This run uses the ASAP7 PDK with modified .lib files. The gates' delay, capacitance and power values were changed, so the results differ from those of the original ASAP7. The other PDK files (.lef, .gds, wire RC) are unchanged.

--- src/rtl/riscv_stbuf_pkg.sv ---
// Shared types for the RISC-V store buffer: buffered store entry and downstream FSM states.
package riscv_stbuf_pkg;

  // Entries are sized for the widest supported XLEN; narrower builds zero the upper bits.
  localparam int XLEN_MAX = 64;

  typedef enum logic [1:0] {
    ST_IDLE,
    ST_LOAD,
    ST_FLUSH,
    ST_DRAIN
  } state_e;

  typedef struct packed {
    logic [XLEN_MAX-1:0]   adr;
    logic [XLEN_MAX-1:0]   d;
    logic [XLEN_MAX/8-1:0] be;
    logic [1:0]            prv;
  } stb_entry_t;

endpackage

--- src/rtl/riscv_stbuf_match.sv ---
// Word-address match of a load against all valid store entries; the youngest match decides forwarding.
module riscv_stbuf_match
  import riscv_stbuf_pkg::*;
#(
  parameter int XLEN  = 32,
  parameter int DEPTH = 4
) (
  input  stb_entry_t                 entries [DEPTH],
  input  logic [DEPTH-1:0]           valid,
  input  logic [$clog2(DEPTH)-1:0]   rd_ptr,
  input  logic [XLEN-1:0]            adr,
  input  logic [XLEN/8-1:0]          be,
  output logic                       hit,
  output logic                       covered,
  output logic [XLEN-1:0]            fwd_d
);

  localparam int PW  = $clog2(DEPTH);
  localparam int OFS = $clog2(XLEN/8);

  logic [PW-1:0] idx;
  logic          unused_bits;

  // Walk oldest to youngest so the last hit is the youngest matching store.
  always_comb begin
    hit     = 1'b0;
    covered = 1'b0;
    fwd_d   = '0;
    idx     = '0;
    for (int i = 0; i < DEPTH; i++) begin
      idx = rd_ptr + PW'(i);
      if (valid[idx] && (entries[idx].adr[XLEN-1:OFS] == adr[XLEN-1:OFS])) begin
        hit     = 1'b1;
        covered = ((entries[idx].be[XLEN/8-1:0] & be) == be);
        fwd_d   = entries[idx].d[XLEN-1:0];
      end
    end
  end

  always_comb begin
    unused_bits = 1'b0;
    for (int i = 0; i < DEPTH; i++) unused_bits = unused_bits ^ (^entries[i]);
  end

endmodule

--- src/rtl/riscv_stbuf.sv ---
// Store buffer between CPU and cache: buffers stores, forwards covered loads, drains in program order.
//   state    | meaning
//   ST_IDLE  | no downstream access outstanding
//   ST_LOAD  | bypassing load outstanding, waiting cache_ack
//   ST_FLUSH | flush outstanding (buffer already empty), waiting cache_ack
//   ST_DRAIN | head store outstanding, popped on cache_ack
module riscv_stbuf
  import riscv_stbuf_pkg::*;
#(
  parameter int XLEN  = 32,
  parameter int DEPTH = 4
) (
  input  logic              clk,
  input  logic              rst,
  input  logic              mem_req,
  input  logic              mem_we,
  input  logic              mem_flush,
  input  logic [XLEN-1:0]   mem_adr,
  input  logic [XLEN-1:0]   mem_d,
  input  logic [XLEN/8-1:0] mem_be,
  input  logic [1:0]        mem_prv,
  output logic [XLEN-1:0]   mem_q,
  output logic              mem_ack,
  output logic              cache_req,
  output logic              cache_we,
  output logic              cache_flush,
  output logic [XLEN-1:0]   cache_adr,
  output logic [XLEN-1:0]   cache_d,
  output logic [XLEN/8-1:0] cache_be,
  output logic [1:0]        cache_prv,
  input  logic [XLEN-1:0]   cache_q,
  input  logic              cache_ack,
  output logic              buf_empty
);

  localparam int PW = $clog2(DEPTH);
  localparam int CW = PW + 1;
  localparam logic [CW-1:0] FULL = CW'(DEPTH);

  stb_entry_t       entries [DEPTH];
  stb_entry_t       new_entry;
  logic [DEPTH-1:0] valid;
  logic [PW-1:0]    wr_ptr, rd_ptr;
  logic [CW-1:0]    count;
  state_e           state, state_nxt;

  logic            hit, covered;
  logic [XLEN-1:0] fwd_d;
  logic            req_new, st_req, ld_req, fl_req;
  logic            do_push, do_pop, do_fwd;
  logic            issue_load, issue_flush, issue_drain;

  // The ack cycle still shows the old request, so it must not be acted on twice.
  assign req_new   = mem_req & ~mem_ack;
  assign st_req    = req_new & mem_we & ~mem_flush;
  assign ld_req    = req_new & ~mem_we & ~mem_flush;
  assign fl_req    = req_new & mem_flush;
  assign do_push   = st_req & (count != FULL);
  assign do_fwd    = ld_req & hit & covered;
  assign do_pop    = (state == ST_DRAIN) & cache_ack;
  assign buf_empty = (count == '0) & (state == ST_IDLE);

  riscv_stbuf_match #(.XLEN(XLEN), .DEPTH(DEPTH)) u_match (
    .entries (entries),
    .valid   (valid),
    .rd_ptr  (rd_ptr),
    .adr     (mem_adr),
    .be      (mem_be),
    .hit     (hit),
    .covered (covered),
    .fwd_d   (fwd_d)
  );

  always_comb begin
    new_entry                = '0;
    new_entry.adr[XLEN-1:0]  = mem_adr;
    new_entry.d[XLEN-1:0]    = mem_d;
    new_entry.be[XLEN/8-1:0] = mem_be;
    new_entry.prv            = mem_prv;
  end

  always_ff @(posedge clk) begin
    if (rst) state <= ST_IDLE;
    else     state <= state_nxt;
  end

  always_comb begin
    state_nxt   = state;
    issue_load  = 1'b0;
    issue_flush = 1'b0;
    issue_drain = 1'b0;
    case (state)
      ST_IDLE: begin
        if (ld_req && !hit) begin
          issue_load = 1'b1;
          state_nxt  = ST_LOAD;
        end else if (fl_req && (count == '0)) begin
          issue_flush = 1'b1;
          state_nxt   = ST_FLUSH;
        end else if (count != '0) begin
          issue_drain = 1'b1;
          state_nxt   = ST_DRAIN;
        end
      end
      default: if (cache_ack) state_nxt = ST_IDLE;
    endcase
  end

  always_ff @(posedge clk) begin
    if (do_push) entries[wr_ptr] <= new_entry;
  end

  always_ff @(posedge clk) begin
    if (rst) begin
      wr_ptr <= '0;
      rd_ptr <= '0;
      count  <= '0;
      valid  <= '0;
    end else begin
      if (do_push) begin
        valid[wr_ptr] <= 1'b1;
        wr_ptr        <= wr_ptr + PW'(1);
      end
      if (do_pop) begin
        valid[rd_ptr] <= 1'b0;
        rd_ptr        <= rd_ptr + PW'(1);
      end
      count <= count + CW'(do_push) - CW'(do_pop);
    end
  end

  always_ff @(posedge clk) begin
    if (rst) begin
      mem_ack     <= 1'b0;
      mem_q       <= '0;
      cache_req   <= 1'b0;
      cache_we    <= 1'b0;
      cache_flush <= 1'b0;
      cache_adr   <= '0;
      cache_d     <= '0;
      cache_be    <= '0;
      cache_prv   <= '0;
    end else begin
      mem_ack <= do_push | do_fwd;
      if (do_fwd) mem_q <= fwd_d;
      if (cache_ack && (state == ST_LOAD || state == ST_FLUSH)) begin
        mem_ack <= 1'b1;
        if (state == ST_LOAD) mem_q <= cache_q;
      end
      if (cache_ack) cache_req <= 1'b0;
      if (issue_drain) begin
        cache_req   <= 1'b1;
        cache_we    <= 1'b1;
        cache_flush <= 1'b0;
        cache_adr   <= entries[rd_ptr].adr[XLEN-1:0];
        cache_d     <= entries[rd_ptr].d[XLEN-1:0];
        cache_be    <= entries[rd_ptr].be[XLEN/8-1:0];
        cache_prv   <= entries[rd_ptr].prv;
      end else if (issue_load || issue_flush) begin
        cache_req   <= 1'b1;
        cache_we    <= 1'b0;
        cache_flush <= issue_flush;
        cache_adr   <= mem_adr;
        cache_d     <= mem_d;
        cache_be    <= mem_be;
        cache_prv   <= mem_prv;
      end
    end
  end

endmodule

--- config.mk ---
export PLATFORM = asap7
export DESIGN_NAME = riscv_stbuf
export DESIGN_NICKNAME = d
export VERILOG_FILES = /design/src/rtl/riscv_stbuf_pkg.sv /design/src/rtl/riscv_stbuf_match.sv /design/src/rtl/riscv_stbuf.sv
export SDC_FILE = /design/constraint.sdc
export NUM_CORES = 1
export LEC_CHECK = 0
export BC_NLDM_LIB_FILES = /design/modified/asap7sc7p5t_AO_RVT_FF_nldm_211120.lib /design/modified/asap7sc7p5t_INVBUF_RVT_FF_nldm_220122.lib /design/modified/asap7sc7p5t_OA_RVT_FF_nldm_211120.lib /design/modified/asap7sc7p5t_SIMPLE_RVT_FF_nldm_211120.lib /design/modified/asap7sc7p5t_SEQ_RVT_FF_nldm_220123.lib
export BUFFER_PORTS_ARGS = -buffer_cell BUFx2_ASAP7_75t_R
export CAP_MARGIN = 10
export CORE_MARGIN = 1
export CORE_UTILIZATION = 34
export CORNER = BC
export CTS_CLUSTER_DIAMETER = 20
export DETAILED_ROUTE_END_ITERATION = 8
export GPL_ROUTABILITY_DRIVEN = 0
export MAX_ROUTING_LAYER = M5
export PLACE_DENSITY = 0.57
export SYNTH_ARGS = -nofsm -noshare
export SYNTH_HDL_FRONTEND = slang
export SYNTH_SLANG_ARGS = --single-unit
--- constraint.sdc ---
# times in ps, capacitances in fF
create_clock -name clk -period 320 [get_ports clk]
set_input_delay 80 -clock clk [delete_from_list [all_inputs] [get_ports clk]]
set_output_delay 80 -clock clk [all_outputs]
set_load 1 [all_outputs]
--- asap7_excerpts/config.mk ---
# Some lines of asap7/config.mk
# The design's config.mk overrides what is set with ?=.
export DONT_USE_CELLS          = *x1p*_ASAP7* *xp*_ASAP7*
export DONT_USE_CELLS          += SDF* ICG*
export PLACE_DENSITY ?= 0.60
export MIN_ROUTING_LAYER       ?= M2
export MIN_CLK_ROUTING_LAYER   ?= M4
export MAX_ROUTING_LAYER       ?= M7
--- asap7_excerpts/tech.lef ---
# Some lines of asap7/lef/asap7_tech_1x_201209.lef
LAYER M1
  TYPE ROUTING ;
  DIRECTION VERTICAL ;
  PITCH 0.036 ;
  WIDTH 0.018 ;
END M1
LAYER M2
  TYPE ROUTING ;
  DIRECTION HORIZONTAL ;
  WIDTH 0.018 ;
  PITCH 0.045 0.036 ;
END M2
LAYER M3
  TYPE ROUTING ;
  DIRECTION VERTICAL ;
  PITCH 0.036 ;
  WIDTH 0.018 ;
END M3
LAYER M4
  TYPE ROUTING ;
  DIRECTION HORIZONTAL ;
  PITCH 0.048 ;
  WIDTH 0.024 ;
END M4
LAYER M5
  TYPE ROUTING ;
  DIRECTION VERTICAL ;
  PITCH 0.048 ;
  WIDTH 0.024 ;
END M5
LAYER M6
  TYPE ROUTING ;
  DIRECTION HORIZONTAL ;
  PITCH 0.064 ;
  WIDTH 0.032 ;
END M6
LAYER M7
  TYPE ROUTING ;
  DIRECTION VERTICAL ;
  PITCH 0.064 ;
  WIDTH 0.032 ;
  TYPE ROUTING ;
  DIRECTION VERTICAL ;
END M7
# Some lines of asap7/lef/asap7sc7p5t_28_R_1x_220121a.lef
SITE asap7sc7p5t
  CLASS CORE ;
  SIZE 0.054 BY 0.270 ;
END asap7sc7p5t
--- asap7_excerpts/setRC.tcl ---
# Some lines of asap7/setRC.tcl
# kohm/um and fF/um, for estimates until the routed wires are extracted.
set_layer_rc -layer M2 -resistance 4.62311E-02 -capacitance 1.84542E-01
set_layer_rc -layer M3 -resistance 3.63251E-02 -capacitance 1.53955E-01
set_layer_rc -layer M4 -resistance 2.03083E-02 -capacitance 1.89434E-01
set_layer_rc -layer M5 -resistance 1.93005E-02 -capacitance 1.71593E-01
set_layer_rc -layer M6 -resistance 1.18619E-02 -capacitance 1.76146E-01
set_layer_rc -layer M7 -resistance 1.25311E-02 -capacitance 1.47030E-01
set_wire_rc -signal -resistance 3.23151E-02 -capacitance 1.73323E-01
set_wire_rc -clock -resistance 5.13971E-02 -capacitance 1.44549E-01
--- asap7_excerpts/modified/cells.lib ---
/* Modified .lib (not the original ASAP7 values) */
/* Excerpt of the modified library that the flow read. It holds, for a selection of cell families,
   the type with the most total area after synthesis of the first run. It also covers part of the
   worst setup path after synthesis of the first run. Delay tables are given for some arcs of that
   path, cut to the rows and columns near its slews and loads. Of an arc's conditions, only those
   that set its delay on the path are kept. The other tables are samples, cut to their first index
   points. All files have the units and conditions of the first. Other cells, attributes and tables
   are omitted. */
/* /design/modified/asap7sc7p5t_AO_RVT_FF_nldm_211120.lib (modified) */
library (asap7sc7p5t_AO_RVT_FF_nldm_211120) {
  delay_model : table_lookup;
  capacitive_load_unit (1,ff);
  leakage_power_unit : "1pW";
  time_unit : "1ps";
  voltage_unit : "1V";
  input_threshold_pct_fall : 50;
  input_threshold_pct_rise : 50;
  nom_voltage : 0.77;
  output_threshold_pct_fall : 50;
  output_threshold_pct_rise : 50;
  slew_lower_threshold_pct_fall : 10;
  slew_lower_threshold_pct_rise : 10;
  slew_upper_threshold_pct_fall : 90;
  slew_upper_threshold_pct_rise : 90;
  lu_table_template (delay_template_7x7_x1) {
    variable_1 : input_net_transition;
    variable_2 : total_output_net_capacitance;
  }
  power_lut_template (power_template_7x7_x1) {
    variable_1 : input_transition_time;
    variable_2 : total_output_net_capacitance;
  }
  cell (AO21x1_ASAP7_75t_R) {
    area : 0.08748;
    leakage_power () {
      value : 57.4106;
    }
    pin (Y) {
      direction : output;
      function : "(A1 * A2) + (B)";
      internal_power () {
        related_pin : "B";
        when : "(!A1 * !A2)";
        rise_power (power_template_7x7_x1) {
          index_1 ("5, 10, 20");
          index_2 ("0.72, 1.44");
          values ( \
            "0.165669, 0.173463", \
            "0.157714, 0.164127", \
            "0.153056, 0.15887" \
          );
        }
      }
    }
    pin (A1) {
      direction : input;
      capacitance : 0.663409;
    }
    pin (A2) {
      direction : input;
      capacitance : 0.678565;
    }
    pin (B) {
      direction : input;
      capacitance : 0.678875;
    }
  }
  cell (AO32x1_ASAP7_75t_R) {
    area : 0.11664;
    pin (Y) {
      direction : output;
      function : "(A1 * A2 * A3) + (B1 * B2)";
      timing () {
        related_pin : "A3";
        timing_sense : positive_unate;
        timing_type : combinational;
        when : "(A1 * A2 * B1 * !B2)";
        cell_fall (delay_template_7x7_x1) {
          index_1 ("5, 10");
          index_2 ("0.72, 1.44");
          values ( \
            "18.3188, 20.3939", \
            "19.3081, 21.3877" \
          );
        }
      }
    }
    pin (A1) {
      direction : input;
      capacitance : 0.594848;
    }
    pin (A2) {
      direction : input;
      capacitance : 0.502619;
    }
    pin (A3) {
      direction : input;
      capacitance : 0.553669;
    }
    pin (B1) {
      direction : input;
      capacitance : 0.519923;
    }
    pin (B2) {
      direction : input;
      capacitance : 0.474105;
    }
  }
}
/* /design/modified/asap7sc7p5t_INVBUF_RVT_FF_nldm_220122.lib (modified) */
library (asap7sc7p5t_INVBUF_RVT_FF_nldm_211120) {
  lu_table_template (delay_template_7x7_x1) {
    variable_1 : input_net_transition;
    variable_2 : total_output_net_capacitance;
  }
  cell (BUFx2_ASAP7_75t_R) {
    area : 0.0729;
    leakage_power () {
      value : 58.2757;
    }
    pin (Y) {
      direction : output;
      function : "A";
      timing () {
        related_pin : "A";
        timing_sense : positive_unate;
        timing_type : combinational;
        cell_fall (delay_template_7x7_x1) {
          index_1 ("5, 10, 20");
          index_2 ("2.88, 5.76, 11.52");
          values ( \
            "9.98752, 12.4294, 16.8723", \
            "11.0369, 13.46, 17.9016", \
            "13.0428, 15.4677, 19.8822" \
          );
        }
      }
    }
    pin (A) {
      direction : input;
      capacitance : 0.848252;
    }
  }
  cell (INVx1_ASAP7_75t_R) {
    area : 0.04374;
    leakage_power () {
      value : 24.4622;
    }
    pin (Y) {
      direction : output;
      function : "!A";
      timing () {
        related_pin : "A";
        timing_sense : negative_unate;
        timing_type : combinational;
        cell_rise (delay_template_7x7_x1) {
          index_1 ("5, 10");
          index_2 ("0.72, 1.44");
          values ( \
            "2.93439, 4.05016", \
            "3.76945, 5.00027" \
          );
        }
      }
    }
    pin (A) {
      direction : input;
      capacitance : 1.03925;
    }
  }
}
/* /design/modified/asap7sc7p5t_OA_RVT_FF_nldm_211120.lib (modified) */
library (asap7sc7p5t_OA_RVT_FF_nldm_211120) {
  lu_table_template (delay_template_7x7_x1) {
    variable_1 : input_net_transition;
    variable_2 : total_output_net_capacitance;
  }
  cell (OA211x2_ASAP7_75t_R) {
    area : 0.11664;
    leakage_power () {
      value : 69.2181;
    }
    pin (Y) {
      direction : output;
      function : "(A1 * B * C) + (A2 * B * C)";
      timing () {
        related_pin : "B";
        timing_sense : positive_unate;
        timing_type : combinational;
        when : "(A1 * A2 * C)";
        cell_fall (delay_template_7x7_x1) {
          index_1 ("10, 20, 40");
          index_2 ("1.44, 2.88");
          values ( \
            "27.1545, 30.0301", \
            "30.2822, 33.1619", \
            "37.2423, 40.0897" \
          );
        }
      }
    }
    pin (A1) {
      direction : input;
      capacitance : 0.779279;
    }
    pin (A2) {
      direction : input;
      capacitance : 0.821403;
    }
    pin (B) {
      direction : input;
      capacitance : 0.629304;
    }
    pin (C) {
      direction : input;
      capacitance : 0.644056;
    }
  }
  cell (OA222x2_ASAP7_75t_R) {
    area : 0.17496;
    pin (Y) {
      direction : output;
      function : "(A1 * B1 * C1) + (A1 * B1 * C2) + (A1 * B2 * C1) + (A1 * B2 * C2) + (A2 * B1 * C1) + (A2 * B1 * C2) + (A2 * B2 * C1) + (A2 * B2 * C2)";
      timing () {
        related_pin : "C2";
        timing_sense : positive_unate;
        timing_type : combinational;
        when : "(A1 * A2 * B1 * B2 * !C1)";
        cell_fall (delay_template_7x7_x1) {
          index_1 ("10, 20");
          index_2 ("1.44, 2.88");
          values ( \
            "24.1468, 26.8424", \
            "26.5733, 29.2877" \
          );
        }
      }
    }
    pin (A1) {
      direction : input;
      capacitance : 0.940101;
    }
    pin (A2) {
      direction : input;
      capacitance : 0.87748;
    }
    pin (B1) {
      direction : input;
      capacitance : 0.875704;
    }
    pin (B2) {
      direction : input;
      capacitance : 0.810115;
    }
    pin (C1) {
      direction : input;
      capacitance : 0.880759;
    }
    pin (C2) {
      direction : input;
      capacitance : 0.832679;
    }
  }
}
/* /design/modified/asap7sc7p5t_SIMPLE_RVT_FF_nldm_211120.lib (modified) */
library (asap7sc7p5t_SIMPLE_RVT_FF_nldm_250407) {
  lu_table_template (delay_template_7x7) {
    variable_1 : input_net_transition;
    variable_2 : total_output_net_capacitance;
  }
  power_lut_template (power_template_7x7) {
    variable_1 : input_transition_time;
    variable_2 : total_output_net_capacitance;
  }
  cell (AND2x2_ASAP7_75t_R) {
    area : 0.08748;
    cell_leakage_power : 66.7143;
    leakage_power () {
      value : 66.7143;
    }
    pin (Y) {
      direction : output;
      function : "(A * B)";
    }
    pin (A) {
      direction : input;
      capacitance : 0.576838;
    }
    pin (B) {
      direction : input;
      capacitance : 0.588551;
    }
  }
  cell (AND2x4_ASAP7_75t_R) {
    area : 0.1458;
    pin (Y) {
      direction : output;
      function : "(A * B)";
      timing () {
        related_pin : "B";
        timing_sense : positive_unate;
        timing_type : combinational;
        cell_fall (delay_template_7x7) {
          index_1 ("10, 20, 40");
          index_2 ("5.76, 11.52, 23.04");
          values ( \
            "11.4024, 13.9131, 18.517", \
            "13.4655, 15.9876, 20.5956", \
            "16.6217, 19.2188, 23.8597" \
          );
        }
      }
    }
    pin (A) {
      direction : input;
      capacitance : 1.15086;
    }
    pin (B) {
      direction : input;
      capacitance : 1.10905;
    }
  }
  cell (FAx1_ASAP7_75t_R) {
    area : 0.20412;
    cell_leakage_power : 157.064;
    leakage_power () {
      value : 157.064;
    }
    pin (CON) {
      direction : output;
      function : "(!A * !B) + (!A * !CI) + (!B * !CI)";
      timing () {
        related_pin : "A";
        timing_sense : negative_unate;
        timing_type : combinational;
        cell_rise (delay_template_7x7) {
          index_1 ("5, 10");
          index_2 ("0.72, 1.44");
          values ( \
            "8.9895, 11.4086", \
            "9.85626, 12.2835" \
          );
        }
      }
    }
    pin (SN) {
      direction : output;
      function : "(A * B * !CI) + (A * !B * CI) + (!A * B * CI) + (!A * !B * !CI)";
    }
    pin (A) {
      direction : input;
      capacitance : 3.04449;
    }
    pin (B) {
      direction : input;
      capacitance : 3.34055;
    }
    pin (CI) {
      direction : input;
      capacitance : 2.46042;
    }
  }
  cell (NAND2x1_ASAP7_75t_R) {
    area : 0.08748;
    cell_leakage_power : 98.5808;
    leakage_power () {
      value : 98.5808;
    }
    pin (Y) {
      direction : output;
      function : "(!A) + (!B)";
      timing () {
        related_pin : "A";
        timing_sense : negative_unate;
        timing_type : combinational;
        cell_rise (delay_template_7x7) {
          index_1 ("5, 10, 20");
          index_2 ("0.72, 1.44");
          values ( \
            "8.45288, 10.6353", \
            "10.2394, 12.4349", \
            "13.4008, 16.0131" \
          );
        }
      }
    }
    pin (A) {
      direction : input;
      capacitance : 1.28399;
    }
    pin (B) {
      direction : input;
      capacitance : 1.28585;
    }
  }
  cell (NOR2x1_ASAP7_75t_R) {
    area : 0.08748;
    cell_leakage_power : 53.2126;
    leakage_power () {
      value : 53.2126;
    }
    pin (Y) {
      direction : output;
      function : "(!A * !B)";
      timing () {
        related_pin : "B";
        timing_sense : negative_unate;
        timing_type : combinational;
        cell_fall (delay_template_7x7) {
          index_1 ("5, 10, 20");
          index_2 ("0.72, 1.44, 2.88, 5.76");
          values ( \
            "4.03521, 5.31159, 7.7427, 12.4732", \
            "4.96562, 6.35062, 8.80544, 13.5659", \
            "6.1672, 7.99855, 10.9272, 15.7579" \
          );
        }
      }
      internal_power () {
        related_pin : "B";
        rise_power (power_template_7x7) {
          index_1 ("5, 10, 20");
          index_2 ("0.72, 1.44");
          values ( \
            "0.845027, 0.864555", \
            "0.823314, 0.839509", \
            "0.819478, 0.827695" \
          );
        }
      }
    }
    pin (A) {
      direction : input;
      capacitance : 1.32912;
    }
    pin (B) {
      direction : input;
      capacitance : 1.34711;
    }
  }
  cell (OR2x2_ASAP7_75t_R) {
    area : 0.08748;
    cell_leakage_power : 66.2154;
    leakage_power () {
      value : 66.2154;
    }
    pin (Y) {
      direction : output;
      function : "(A) + (B)";
    }
    pin (A) {
      direction : input;
      capacitance : 0.872661;
    }
    pin (B) {
      direction : input;
      capacitance : 0.869504;
    }
  }
  cell (OR5x1_ASAP7_75t_R) {
    area : 0.11664;
    pin (Y) {
      direction : output;
      function : "(A) + (B) + (C) + (D) + (E)";
      timing () {
        related_pin : "E";
        timing_sense : positive_unate;
        timing_type : combinational;
        cell_fall (delay_template_7x7) {
          index_1 ("5, 10, 20");
          index_2 ("1.44, 2.88");
          values ( \
            "22.5442, 25.8928", \
            "23.0822, 26.4378", \
            "24.0292, 27.3801" \
          );
        }
      }
    }
    pin (A) {
      direction : input;
      capacitance : 0.862357;
    }
    pin (B) {
      direction : input;
      capacitance : 0.794167;
    }
    pin (C) {
      direction : input;
      capacitance : 0.79112;
    }
    pin (D) {
      direction : input;
      capacitance : 0.791738;
    }
    pin (E) {
      direction : input;
      capacitance : 0.853706;
    }
  }
  cell (XNOR2x2_ASAP7_75t_R) {
    area : 0.16038;
    cell_leakage_power : 109.599;
    leakage_power () {
      value : 109.599;
    }
    pin (Y) {
      direction : output;
      function : "(A * B) + (!A * !B)";
      timing () {
        related_pin : "A";
        timing_sense : non_unate;
        timing_type : combinational;
        cell_rise (delay_template_7x7) {
          index_1 ("5, 10");
          index_2 ("1.44, 2.88, 5.76");
          values ( \
            "20.9427, 23.2327, 27.3442", \
            "22.1096, 24.4051, 28.5125" \
          );
        }
      }
    }
    pin (A) {
      direction : input;
      capacitance : 1.43938;
    }
    pin (B) {
      direction : input;
      capacitance : 1.34907;
    }
  }
}
/* /design/modified/asap7sc7p5t_SEQ_RVT_FF_nldm_220123.lib (modified) */
library (asap7sc7p5t_SEQ_RVT_FF_nldm_220123) {
  lu_table_template (delay_template_7x7) {
    variable_1 : input_net_transition;
    variable_2 : total_output_net_capacitance;
  }
  power_lut_template (passive_power_template_7x1) {
    variable_1 : input_transition_time;
  }
  cell (DFFHQNx1_ASAP7_75t_R) {
    area : 0.2916;
    leakage_power () {
      value : 176.317;
    }
    pin (QN) {
      direction : output;
      function : "IQN";
      timing () {
        related_pin : "CLK";
        timing_sense : non_unate;
        timing_type : rising_edge;
        cell_rise (delay_template_7x7) {
          index_1 ("5, 10");
          index_2 ("0.72, 1.44, 2.88");
          values ( \
            "22.6158, 24.8478, 28.497", \
            "23.6696, 25.8749, 29.5284" \
          );
        }
      }
    }
    pin (CLK) {
      direction : input;
      capacitance : 0.668173;
      internal_power () {
        when : "(!D * !QN)";
        fall_power (passive_power_template_7x1) {
          index_1 ("5, 10");
          values ( \
            "1.36498, 1.35397" \
          );
        }
      }
    }
    pin (D) {
      direction : input;
      capacitance : 0.795328;
    }
    ff (IQN,IQNN) {
      clocked_on : "CLK";
      next_state : "!D";
    }
  }
}
(results with the modified .lib)
Word level (Yosys, flattened, before mapping) --
Cells that the tools add are included.
Word-level totals: memories 0, latch bits 0, memory bits (read-only) 0, RAM bits 0, register bits after elaboration 671
Operators by class: div/mod/pow operators 0, bitwise logic cells 27, order comparisons 13, reduce and logical (&&, ||, !) cells 21, add/subtract/negate cells 6, multiply operators 0, shift operators 0, multiplexer cells 73, equality and inequality tests 13
Operators by type and width (count):
- binary-select mux 138 bit (select 2 bit) | 4
- two-way mux 106 bit | 8
- bitwise mux 552 bit | 1
- two-way mux 32 bit | 11
- demux 138 bit (select 2 bit) | 1
- two-way mux 138 bit | 1
- == test 30 bit | 4
- two-way mux 1 bit | 29
- AND 4 bit | 5
- two-way mux 4 bit | 5
- == test 4 bit | 4
- >= comparator 3 bit (second input constant) | 5
- < comparator 2 x 3 -> 1 bit (second input constant) | 5
- inverter 2 -> 3 bit | 5
- two-way mux 2 bit | 7
- AND 1 bit | 11
- logical AND 1 bit | 10
- binary-select mux 1 bit (select 2 bit) | 4
- nonzero test 3 bit | 2
- adder 2 x 1 -> 2 bit (second input constant) | 2
- adder 2 bit (second input constant) | 2
- demux 1 bit (select 2 bit) | 2
- == test 2 bit (second input constant) | 2
- >= comparator 2 x 1 -> 1 bit (second input constant) | 2
- other kinds (17) | 21

Depth between registers and ports, before layout --
Gate-level depths: netlist of the first run.
word-level depth 17, depth in mapped cells 16

Modules after synthesis --
A second synthesis of the first run with hierarchy kept.
Second synthesis, totals: cells, all modules 3880, area total of the unflattened synthesis 432.807 um^2
Modules (own cells, without submodules):
- riscv_stbuf | cells each 2139, instances 1, area an instance 265.793 um^2
- riscv_stbuf_match | cells each 1741, instances 1, area an instance 167.014 um^2

Worst setup path after synthesis of the first run --
OpenSTA, ideal clock, no wires.
kind input to register, start point in mem_adr[2], end point reg cache_d[10], data arrival time 286.8 ps, library setup time 5.7 ps, buffers on the path 2, cell stages on the path 12, slack 27.5 ps, cell sequence BUFx2 -> NOR2x1 -> OA211x2 -> AO21x1 -> AO21x1 -> OR5x1 -> OR3x1 -> OA222x2 -> AND2x4 -> BUFx2 -> OR3x1 -> AO32x1
On the way: word-level cells in the longest chain between the ends 12, elaborated cells between the ends (all ways) 23
Ends and longest elaborated chain:
- start, declared | RTL line riscv_stbuf.sv:18 | input logic [XLEN-1:0] mem_adr,
- == test 30 bit | RTL line riscv_stbuf_match.sv:32 | if (valid[idx] && (entries[idx].adr[XLEN-1:OFS] == adr[XLEN-1:OFS])) begin
- logical AND 1 bit | RTL line riscv_stbuf_match.sv:32
- two-way mux 1 bit (3 in series) | RTL line riscv_stbuf_match.sv:32
- two-way mux 1 bit * | RTL line riscv_stbuf_match.sv:32
- logical NOT 1 bit * | RTL line riscv_stbuf.sv:94 | if (ld_req && !hit) begin
- logical AND 1 bit * | RTL line riscv_stbuf.sv:94
- two-way mux 1 bit | RTL line riscv_stbuf.sv:94
- two-way mux 1 bit | RTL line riscv_stbuf.sv:92 | case (state)
- logical OR 1 bit | RTL line riscv_stbuf.sv:159 | end else if (issue_load || issue_flush) begin
- nonzero test 2 bit (no source line)
- end signal, assigned | RTL line riscv_stbuf.sv:156 | cache_d <= entries[rd_ptr].d[XLEN-1:0];
- end signal, assigned | RTL line riscv_stbuf.sv:164 | cache_d <= mem_d;
- end, declared | RTL line riscv_stbuf.sv:28 | output logic [XLEN-1:0] cache_d,
Mark *: on every way between the ends. The rest lies on a longest branch, timed or not. A chain may end at the register's enable or synchronous reset.

Worst setup path after layout of the first run --
start point reg rd_ptr[0], end point reg mem_q[13]
On the way: word-level cells in the longest chain between the ends 15, elaborated cells between the ends (all ways) 60
Ends and longest elaborated chain:
- start, declared | RTL line riscv_stbuf.sv:43 | logic [PW-1:0] wr_ptr, rd_ptr;
- start signal, assigned | RTL line riscv_stbuf.sv:126 | rd_ptr <= rd_ptr + PW'(1);
- adder 2 x 1 -> 2 bit or inverter 2 -> 3 bit (tied branches)
- inverter 2 -> 3 bit (not written as such) or binary-select mux 138 bit (select 2 bit) (tied branches) | RTL line riscv_stbuf_match.sv:32, riscv_stbuf_match.sv:34, riscv_stbuf_match.sv:35
- binary-select mux 138 bit (select 2 bit) or two-way mux 106 bit (tied branches) | RTL line riscv_stbuf_match.sv:32, riscv_stbuf_match.sv:34, riscv_stbuf_match.sv:35
- two-way mux 106 bit (on tied branches) | RTL line riscv_stbuf_match.sv:34, riscv_stbuf_match.sv:32
- two-way mux 106 bit (not written as such) or == test 30 bit (tied branches) | RTL line riscv_stbuf_match.sv:34, riscv_stbuf_match.sv:32
- == test 30 bit or logical AND 1 bit (tied branches) | RTL line riscv_stbuf_match.sv:32
- logical AND 1 bit or two-way mux 1 bit (tied branches) | RTL line riscv_stbuf_match.sv:32
- two-way mux 1 bit (3 in series) | RTL line riscv_stbuf_match.sv:32
- AND 1 bit (2 in series) | RTL line riscv_stbuf.sv:59 | assign do_fwd = ld_req & hit & covered;
- two-way mux 32 bit * | RTL line riscv_stbuf.sv:145 | if (do_fwd) mem_q <= fwd_d;
- two-way mux 32 bit | RTL line riscv_stbuf.sv:148 | if (state == ST_LOAD) mem_q <= cache_q;
- two-way mux 32 bit * | RTL line riscv_stbuf.sv:146 | if (cache_ack && (state == ST_LOAD || state == ST_FLUSH)) begin
- end signal, assigned | RTL line riscv_stbuf.sv:145
- end signal, assigned | RTL line riscv_stbuf.sv:148
- end, declared | RTL line riscv_stbuf.sv:22 | output logic [XLEN-1:0] mem_q,
Mark *: on every way between the ends. The rest lies on a longest branch, timed or not. The select of a mux whose other input is x is not followed.

Cells and area after synthesis of the first run, for the excerpt's cell types --
Instances and area:
- DFFHQNx1 | count 399, area 116.348 um^2
- AO21x1 | count 594, area 51.963 um^2
- NOR2x1 | count 451, area 39.453 um^2
- AND2x2 | count 389, area 34.030 um^2
- BUFx2 | count 272, area 19.829 um^2
- NAND2x1 | count 190, area 16.621 um^2
- OA211x2 | count 97, area 11.314 um^2
- INVx1 | count 257, area 11.241 um^2
- XNOR2x2 | count 69, area 11.066 um^2
- AO32x1 | count 94, area 10.964 um^2
- OR2x2 | count 108, area 9.448 um^2
- OR5x1 | count 48, area 5.599 um^2
- FAx1 | count 1, area 0.204 um^2
- OA222x2 | count 1, area 0.175 um^2
- AND2x4 | count 1, area 0.146 um^2
- types not in the excerpt (29) | count 705, area 85.672 um^2
- all cells | count 3676, area 424.074 um^2

Worst setup path after synthesis of the first run, arc by arc --
OpenSTA, ideal clock, no wires.
Start of the path: kind input to register, arrival at the input port 80.0 ps
Arc by arc:
- BUFx2 | arc A to Y, edge in and out rise to rise, input transition 0.0 ps, fanout 10, output load 8.93 fF, cell delay 14.1 ps
- NOR2x1 | arc B to Y, edge in and out rise to fall, input transition 18.7 ps, fanout 3, output load 1.58 fF, cell delay 8.1 ps
- OA211x2 | arc B to Y, edge in and out fall to fall, input transition 10.4 ps, fanout 1, output load 0.68 fF, cell delay 25.8 ps
- AO21x1 | arc B to Y, edge in and out fall to fall, input transition 9.3 ps, fanout 2, output load 1.36 fF, cell delay 15.0 ps
- AO21x1 | arc B to Y, edge in and out fall to fall, input transition 8.7 ps, fanout 1, output load 0.85 fF, cell delay 13.6 ps
- OR5x1 | arc E to Y, edge in and out fall to fall, input transition 6.7 ps, fanout 2, output load 2.64 fF, cell delay 25.5 ps
- OR3x1 | arc B to Y, edge in and out fall to fall, input transition 13.9 ps, fanout 2, output load 2.49 fF, cell delay 17.4 ps
- OA222x2 | arc C2 to Y, edge in and out fall to fall, input transition 11.1 ps, fanout 2, output load 2.39 fF, cell delay 26.2 ps
- AND2x4 | arc B to Y, edge in and out fall to fall, input transition 12.3 ps, fanout 9, output load 8.08 fF, cell delay 12.9 ps
- BUFx2 | arc A to Y, edge in and out fall to fall, input transition 8.9 ps, fanout 10, output load 9.32 fF, cell delay 16.0 ps
- OR3x1 | arc B to Y, edge in and out fall to fall, input transition 16.5 ps, fanout 1, output load 0.55 fF, cell delay 13.7 ps
- AO32x1 | arc A3 to Y, edge in and out fall to fall, input transition 5.1 ps, fanout 1, output load 0.79 fF, cell delay 18.5 ps
End of the path: data arrival time 286.8 ps, required time 314.3 ps, slack 27.5 ps

(results with the modified .lib)
==> results of run 1 <==
==> cells by family (layout without fill, tap and decap cells) <==
| logic type | count (synthesis) | in the layout | share of synthesized area [%] |
|---|---|---|---|
| AND/OR/NAND/NOR | 1404 | 1404 | 30.29 |
| AO/OA/AOI/OAI | 1215 | 1215 | 30.66 |
| buffers and inverters | 573 | 768 | 8.379 |
| flip-flops | 399 | 399 | 27.44 |
| XOR/XNOR | 84 | 84 | 3.187 |
| adder cells (fa/ha/maj) | 1 | 1 | 0.04813 |
==> worst max-delay path, cell delays in order, from the launching register on <==
cell and delay [ps]:
DFFHQNx3 40, BUFx6f 13, BUFx6f 11, BUFx16f 10
NAND2x2 12, OA21x2 23, AOI211x1 23, OR5x1 27
OR4x1 19, OR2x2 12, OA211x2 27, BUFx6f 11
AOI21x1 17, BUFx4 20, AND5x1 19, AO221x1 13
==> cell usage in the layout, fill, tap and decap left out, types with 30 or more instances in the layout <==
cell	synthesis	final
OR4x1	46	46
XNOR2x2	69	69
AO221x1	79	79
OA211x2	97	97
AOI22x1	33	33
OR2x2	108	108
OR3x1	64	64
BUFx3	32	165
NOR2x1	451	450
AND5x1	42	42
OAI21x1	33	33
AO32x1	94	94
OA21x2	95	95
NAND2x1	190	167
AND2x2	389	384
AO22x1	60	54
INVx1	257	255
AOI21x1	79	79
OR5x1	48	48
BUFx6f	9	61
BUFx2	272	217
DFFHQNx1	399	397
NAND2x2	7	30
AO21x1	594	578
==> power breakdown <==
group          leakage, nW  switching, mW  total [mW]  internal (mW)
sequential            71.3          0.502        5.54           5.03
combinational          203           2.08        4.70           2.62
clock                 5.81          0.929        1.68          0.751
==> area by class of cell <==
cell class	instances	share of cell area, %
repair buffers	471	9.632
clock inverters	12	0.3694
clock buffers	28	1.656
well taps	326	2.041
multi-input cells	2704	58.88
inverters	257	2.426
flip-flops and latches	399	24.99
==> per-stage QoR <==
| stage | area (um2) | hold slack (ps) |
|---|---|---|
| 6_report | 465.7 | 34.26 |
| 5_1_grt | 465.7 | 33.54 |
| 4_1_cts | 457.0 | 31.39 |
| 3_5_place_dp | 447.4 | 34.05 |
| 3_3_place_gp | 447.4 | 33.94 |
| 2_1_floorplan | 424.1 | 33.49 |
==> final timing paths <==
| check | to | slack (ps) | depth (start not counted) |
|---|---|---|---|
| max reg2reg | mem_q[13] | -8 | 15 |
| max | mem_q[13] | -8 | 15 |
| min | mem_q[17] | 34 | 2 |
| min reg2reg | mem_q[17] | 34 | 2 |
==> layer usage <==
layer  GRT usage, %  share of wire (%)
M2            25.81                 40
M7                -                  0
M6                -                  0
M5            1.503                2.1
M4            2.870                 11
M3            21.10                 47
==> what timing repair did <==
item | CTS | global route
gates cloned | 0 | 9
hold endpoints to repair | 0 | 0
pin swaps | 0 | 44
endpoints found under the setup margin | 20 | 106
gates resized for setup | 2 | 95
setup buffers | 0 | 41
==> registers in the layout, indices dropped and copies added, names as in the netlist, 2 cells and up <==
name and flops:
rd_ptr 2, wr_ptr 2, count 3, cache_adr 32
entries 280, state 2, cache_d 32, mem_q 32
cache_prv 2, valid 4, cache_be 4
==> run_results.csv, run 1 <==
group,metric,value,unit
status,status,"finished with violations",
status,violations,"negative setup slack",
timing,setup_ws,-8.171,ps
clock_tree,cts_max_level,1,
timing,final.period_utilization,102.6,%
timing,final_max_slew_viol_count,0,
critical_path,cp_max_fo,14,
yosys,ys_top_cells_by_area,"DFFHQNx1 (27%), AO21x1 (12%), NOR2x1 (9.3%)",
timing,final.setup_skew,11.17,ps
hold_path,hp-class,"reg -> reg",
yosys,yosysMostFrequentCell,"AO21x1",
floorplan,core,1238,um2
critical_path,start_kind,"flip-flop",
route,ant_nets,0,
critical_path,cp.arrival,373,ps
critical_path,crit_start,"rd_ptr[0]",
route,wl_m3,6.134,mm
place,dp_hpwl,9.687,mm
yosys,synth_cell_types,44,
critical_path,cp_data_required_time,365,ps
yosys,syn_area_per_cell,0.1154,um2
yosys,synthArstFlopShare,0,%
timing,hold_viol,0,
floorplan,io_pins,215,
yosys,synth_common_cells,"AO21x1 (594), NOR2x1 (451), DFFHQNx1 (399)",
yosys,synth_nets,3785,
run,maxCapViolCount,0,
power,power.leakage,280.4,nW
finish,drive_above_1_share,35.18,%
timing,setup_violations,85,
clock_tree,numCtsBuffers,22,
critical_path,crit_path_end_kind,"flip-flop",
finish,area_delta_synth_final,9.826,%
floorplan,rows,130,
timing,maxSlewHeadroom,4.111,%
global_route,grt_use_total,13.75,%
clock_tree,cts_buffer_depth,3,
finish,num_antenna_cells,0,
route,drc,0,
finish,final-seq-area,116.4,um2
yosys,synth_top_area_cell,"DFFHQNx1",
finish,multi_input_area,274.2,um2
floorplan,die_h,37.32,um
clock_tree,clkLatencyLatePin,58,ps
clock_tree,cts.sinks,399,
finish,n_fill_cell,6146,
yosys,synth_top_area_share,27.44,%
power,p_per_area,25580,nW/um2
floorplan,dieArea,1392,um2
route,first_pass_iters,5,
hold_path,worstHoldStart,"mem_q[17]",
global_route,grt_pass1_vias,28990,
route,wirelength_m2,5.164,mm
clock_tree,cts-root-buf,"BUFx8",
yosys,syn_area,424.1,um2
power,power,11.92,mW
critical_path,critPathKind,"reg -> reg",
floorplan,start_util,34.26,%
yosys,ys_seq_area_share,27.44,%
global_route,grt-ovfl-total,0,
place,dp.cells,4108,
finish,final_nets,3964,
route,via_per_inst,8.239,
global_route,grt_first_pass_wirelength,18.23,mm
timing,rsz0062_at_grt,"yes",
timing,worstMarginPinSlew,306.8,ps
yosys,ys_ff_latch,399,
global_route,grt_max_degree,120,
finish,stdcell_count,4197,
yosys,synth_ff_type,"DFFHQNx1",
route,wire_per_inst,3.099,um
clock_tree,clkTransAtPathRegs,14,ps
floorplan,die_x,37.32,um
timing,clock.fmax,3.047,GHz
route,wl,13.01,mm
route,via_count,34580,
critical_path,rr_startpoint,"rd_ptr[0]",
place,port_buffers,214,
yosys,syn_inst,3676,
clock_tree,cts_hold_buf,0,
route,first_iter_violations,915,
finish,final_core_util,37.63,%
place,post-place-ws,-1.243,ps
clock_tree,cts_tree,"built",
power,vdd_drop_max,7957,uV
timing,layout_min_cycle_time,328.2,ps
route,routed-wl-m4,1.434,mm
timing,fin_setup_tns,-316.9,ps
yosys,yosysWarnings,1,
Note: power is estimated with default switching activity, not from simulation.
==> inputs of run 2 (changes only) <==
--- a/config.mk
+++ b/config.mk
@@ -6,16 +6,16 @@
 export NUM_CORES = 1
 export LEC_CHECK = 0
 export BC_NLDM_LIB_FILES = /design/modified/asap7sc7p5t_AO_RVT_FF_nldm_211120.lib /design/modified/asap7sc7p5t_INVBUF_RVT_FF_nldm_220122.lib /design/modified/asap7sc7p5t_OA_RVT_FF_nldm_211120.lib /design/modified/asap7sc7p5t_SIMPLE_RVT_FF_nldm_211120.lib /design/modified/asap7sc7p5t_SEQ_RVT_FF_nldm_220123.lib
-export BUFFER_PORTS_ARGS = -buffer_cell BUFx2_ASAP7_75t_R
 export CAP_MARGIN = 10
-export CORE_MARGIN = 1
 export CORE_UTILIZATION = 34
 export CORNER = BC
 export CTS_CLUSTER_DIAMETER = 20
 export DETAILED_ROUTE_END_ITERATION = 8
+export DONT_BUFFER_PORTS = 1
 export GPL_ROUTABILITY_DRIVEN = 0
 export MAX_ROUTING_LAYER = M5
-export PLACE_DENSITY = 0.57
+export PLACE_DENSITY = 0.55
+export SKIP_CTS_REPAIR_TIMING = 1
 export SYNTH_ARGS = -nofsm -noshare
 export SYNTH_HDL_FRONTEND = slang
 export SYNTH_SLANG_ARGS = --single-unit
(results with the modified .lib)
==> run_results.csv, run 2 (synthesis gave the netlist of run 1 again) <==
group,metric,value,unit
status,status,"finished with violations",
status,violations,"max-slew violations, negative setup slack",
timing,clock.fmax,2.939,GHz
finish,regMostFlops,"entries",
clock_tree,cts-root-buf,"BUFx8",
clock_tree,cts_tree,"built",
critical_path,cp_common_cell,"BUFx6f",
clock_tree,cts_max_level,1,
critical_path,cpLargestDelayFamily,"simple AND/OR/NAND/NOR gates",
critical_path,crit_start,"rd_ptr[0]",
floorplan,die_x,37.32,um
timing,setup_ws,-20.26,ps
timing,final.period_utilization,106.3,%
critical_path,crit_path_end_kind,"flip-flop",
floorplan,start_util,34.26,%
clock_tree,cts_buffer_depth,3,
power,vdd_drop_max,8470,uV
clock_tree,numCtsBuffers,21,
route,via_per_inst,8.585,
hold_path,worstHoldStart,"mem_adr[11]",
floorplan,io_pins,215,
critical_path,slowest_stage,"NAND2x1",
route,routed-wl-m4,1.304,mm
finish,final_core_util,35.38,%
finish,stdcell_count,3904,
finish,drive_above_1_share,28.95,%
global_route,grt_max_degree,108,
critical_path,cp-endpoint,"mem_q[14]",
global_route,grt_pass1_vias,27790,
power,power_frac_seq,48.4,%
timing,rsz0062_at_grt,"no",
critical_path,crit_cells,11,
floorplan,core,1238,um2
power,pwr-share-clk,13.7,%
route,wirelength_m2,5.174,mm
floorplan,die_h,37.32,um
critical_path,critPathKind,"reg -> reg",
global_route,grt_use_total,13.74,%
timing,finalHoldWorstSlack,25.23,ps
floorplan,rows,130,
power,p_per_area,26100,nW/um2
critical_path,worstPathCellList,"BUFx6f -> BUFx6f -> BUFx3 -> BUFx6f -> NAND2x1 -> OA21x2 -> NOR2x1 -> AO21x1 -> AOI22x1 -> AND5x1 -> AO221x1",
power,combinationalPowerShare,37.9,%
clock_tree,clkTransAtPathRegs,22,ps
critical_path,reg2reg_slack,-20,ps
power,power.leakage,261.3,nW
critical_path,ff2ff_path_depth,11,
timing,maxSlewHeadroom,-10.86,%
route,first_iter_violations,941,
timing,hold_viol,0,
power,power,11.43,mW
route,wl_m3,5.991,mm
critical_path,start_kind,"flip-flop",
place,dp.cells,3855,
power,p_int,8.114,mW
finish,final_cell_mix,"AO21x1 (590), NOR2x1 (450), DFFHQNx1 (397)",
global_route,grt-ovfl-total,0,
finish,num_antenna_cells,0,
timing,layout_min_cycle_time,340.3,ps
timing,final.setup_skew,11.67,ps
finish,area_delta_synth_final,3.252,%
timing,worstMarginPinSlew,354.8,ps
critical_path,path_buf_inv,4,
power,p_sw_share,28.99,%
route,wl,12.80,mm
finish,multi_input_area,272.5,um2
global_route,grt_first_pass_wirelength,18.14,mm
place,place_area,427.8,um2
finish,n_fill_cell,6019,
critical_path,cp_max_fo,107,
place,port_buffers,0,
hold_path,hp-class,"in -> reg",
run,maxCapViolCount,0,
route,ant_nets,0,
route,wire_per_inst,3.279,um
critical_path,cp.arrival,388,ps
finish,largest_reg_flops,280,
critical_path,r2r-end,"mem_q[14]",
critical_path,slowest_delay,53,ps
finish,final_design_area_no_fill,437.9,um2
floorplan,dieArea,1392,um2
critical_path,rr_startpoint,"rd_ptr[0]",
finish,final_common_cell,"AO21x1",
timing,setup_violations,13,
route,drc,0,
route,first_pass_iters,4,
clock_tree,clkLatencyLatePin,59,ps
clock_tree,cts.sinks,399,
finish,final-seq-area,116.4,um2
place,dp_hpwl,9.694,mm
critical_path,cp_data_required_time,368,ps
finish,final_nets,3674,
power,p_switching,3.314,mW
route,via_count,33520,
timing,final_max_slew_viol_count,24,
## run 2: cell types whose count changed in the layout (fill, tap and decap cells not counted), moves of 4 or more
cell / change
AO21x1: +12
AND2x4: -5
NAND2x2: -22
NAND2x1: +22
BUFx4f: -6
BUFx2: -216
BUFx12f: -9
AO21x2: -12
AND2x2: +5
BUFx4: -5
BUFx8: -4
INVx3: -4
BUFx3: -47
## run 2: worst reg2reg max path: stages (launching register included)
cell	delay, ps
DFFHQNx3	37
BUFx6f	12
BUFx6f	12
BUFx3	16
BUFx6f	18
NAND2x1	151
OA21x2	24
NOR2x1	6
AO21x1	18
AOI22x1	9
AND5x1	20
AO221x1	13
## run 2: final cells by class
cell class                      count  area share [%]
Clock buffer                       25           1.575
Clock inverter                     11          0.3130
Inverter                          257           2.581
Multi-Input combinational cell   2704           62.23
Sequential cell                   399           26.59
Tap cell                          326           2.171
Timing Repair Buffer              182           4.542
## run 2: routing by layer
metal | share of wire [%] | GRT usage [%]
M2 | 40 | 25.64
M3 | 47 | 21.03
M4 | 10 | 2.881
M5 | 2.6 | 1.731
M6 | 0 | -
M7 | 0 | -
## run 2: power groups by stage
stage,combinational (mW),clock [mW],sequential (mW)
6_report,4.33,1.56,5.53
4_1_cts,4.28,1.58,5.55
2_1_floorplan,3.86,0,5.60
3_3_place_gp,4.26,0,5.66
5_1_grt,4.46,1.63,5.56
3_5_place_dp,4.27,0,5.66
## run 2: how the worst min path moves through the flow
stage,to,cells past startpoint
global route,entries[301],1
finish,entries[499],1
global placement,entries[176],2
detailed placement,entries[172],2
CTS,entries[517],1
floorplan,entries[148],2
## run 2: through the flow
step           setup slack (ps)  setup TNS [ps]
2_1_floorplan             27.48               0
3_3_place_gp              6.644               0
6_report                 -20.26          -151.5
4_1_cts                   5.239               0
5_1_grt                  0.2837               0
3_5_place_dp              6.738               0
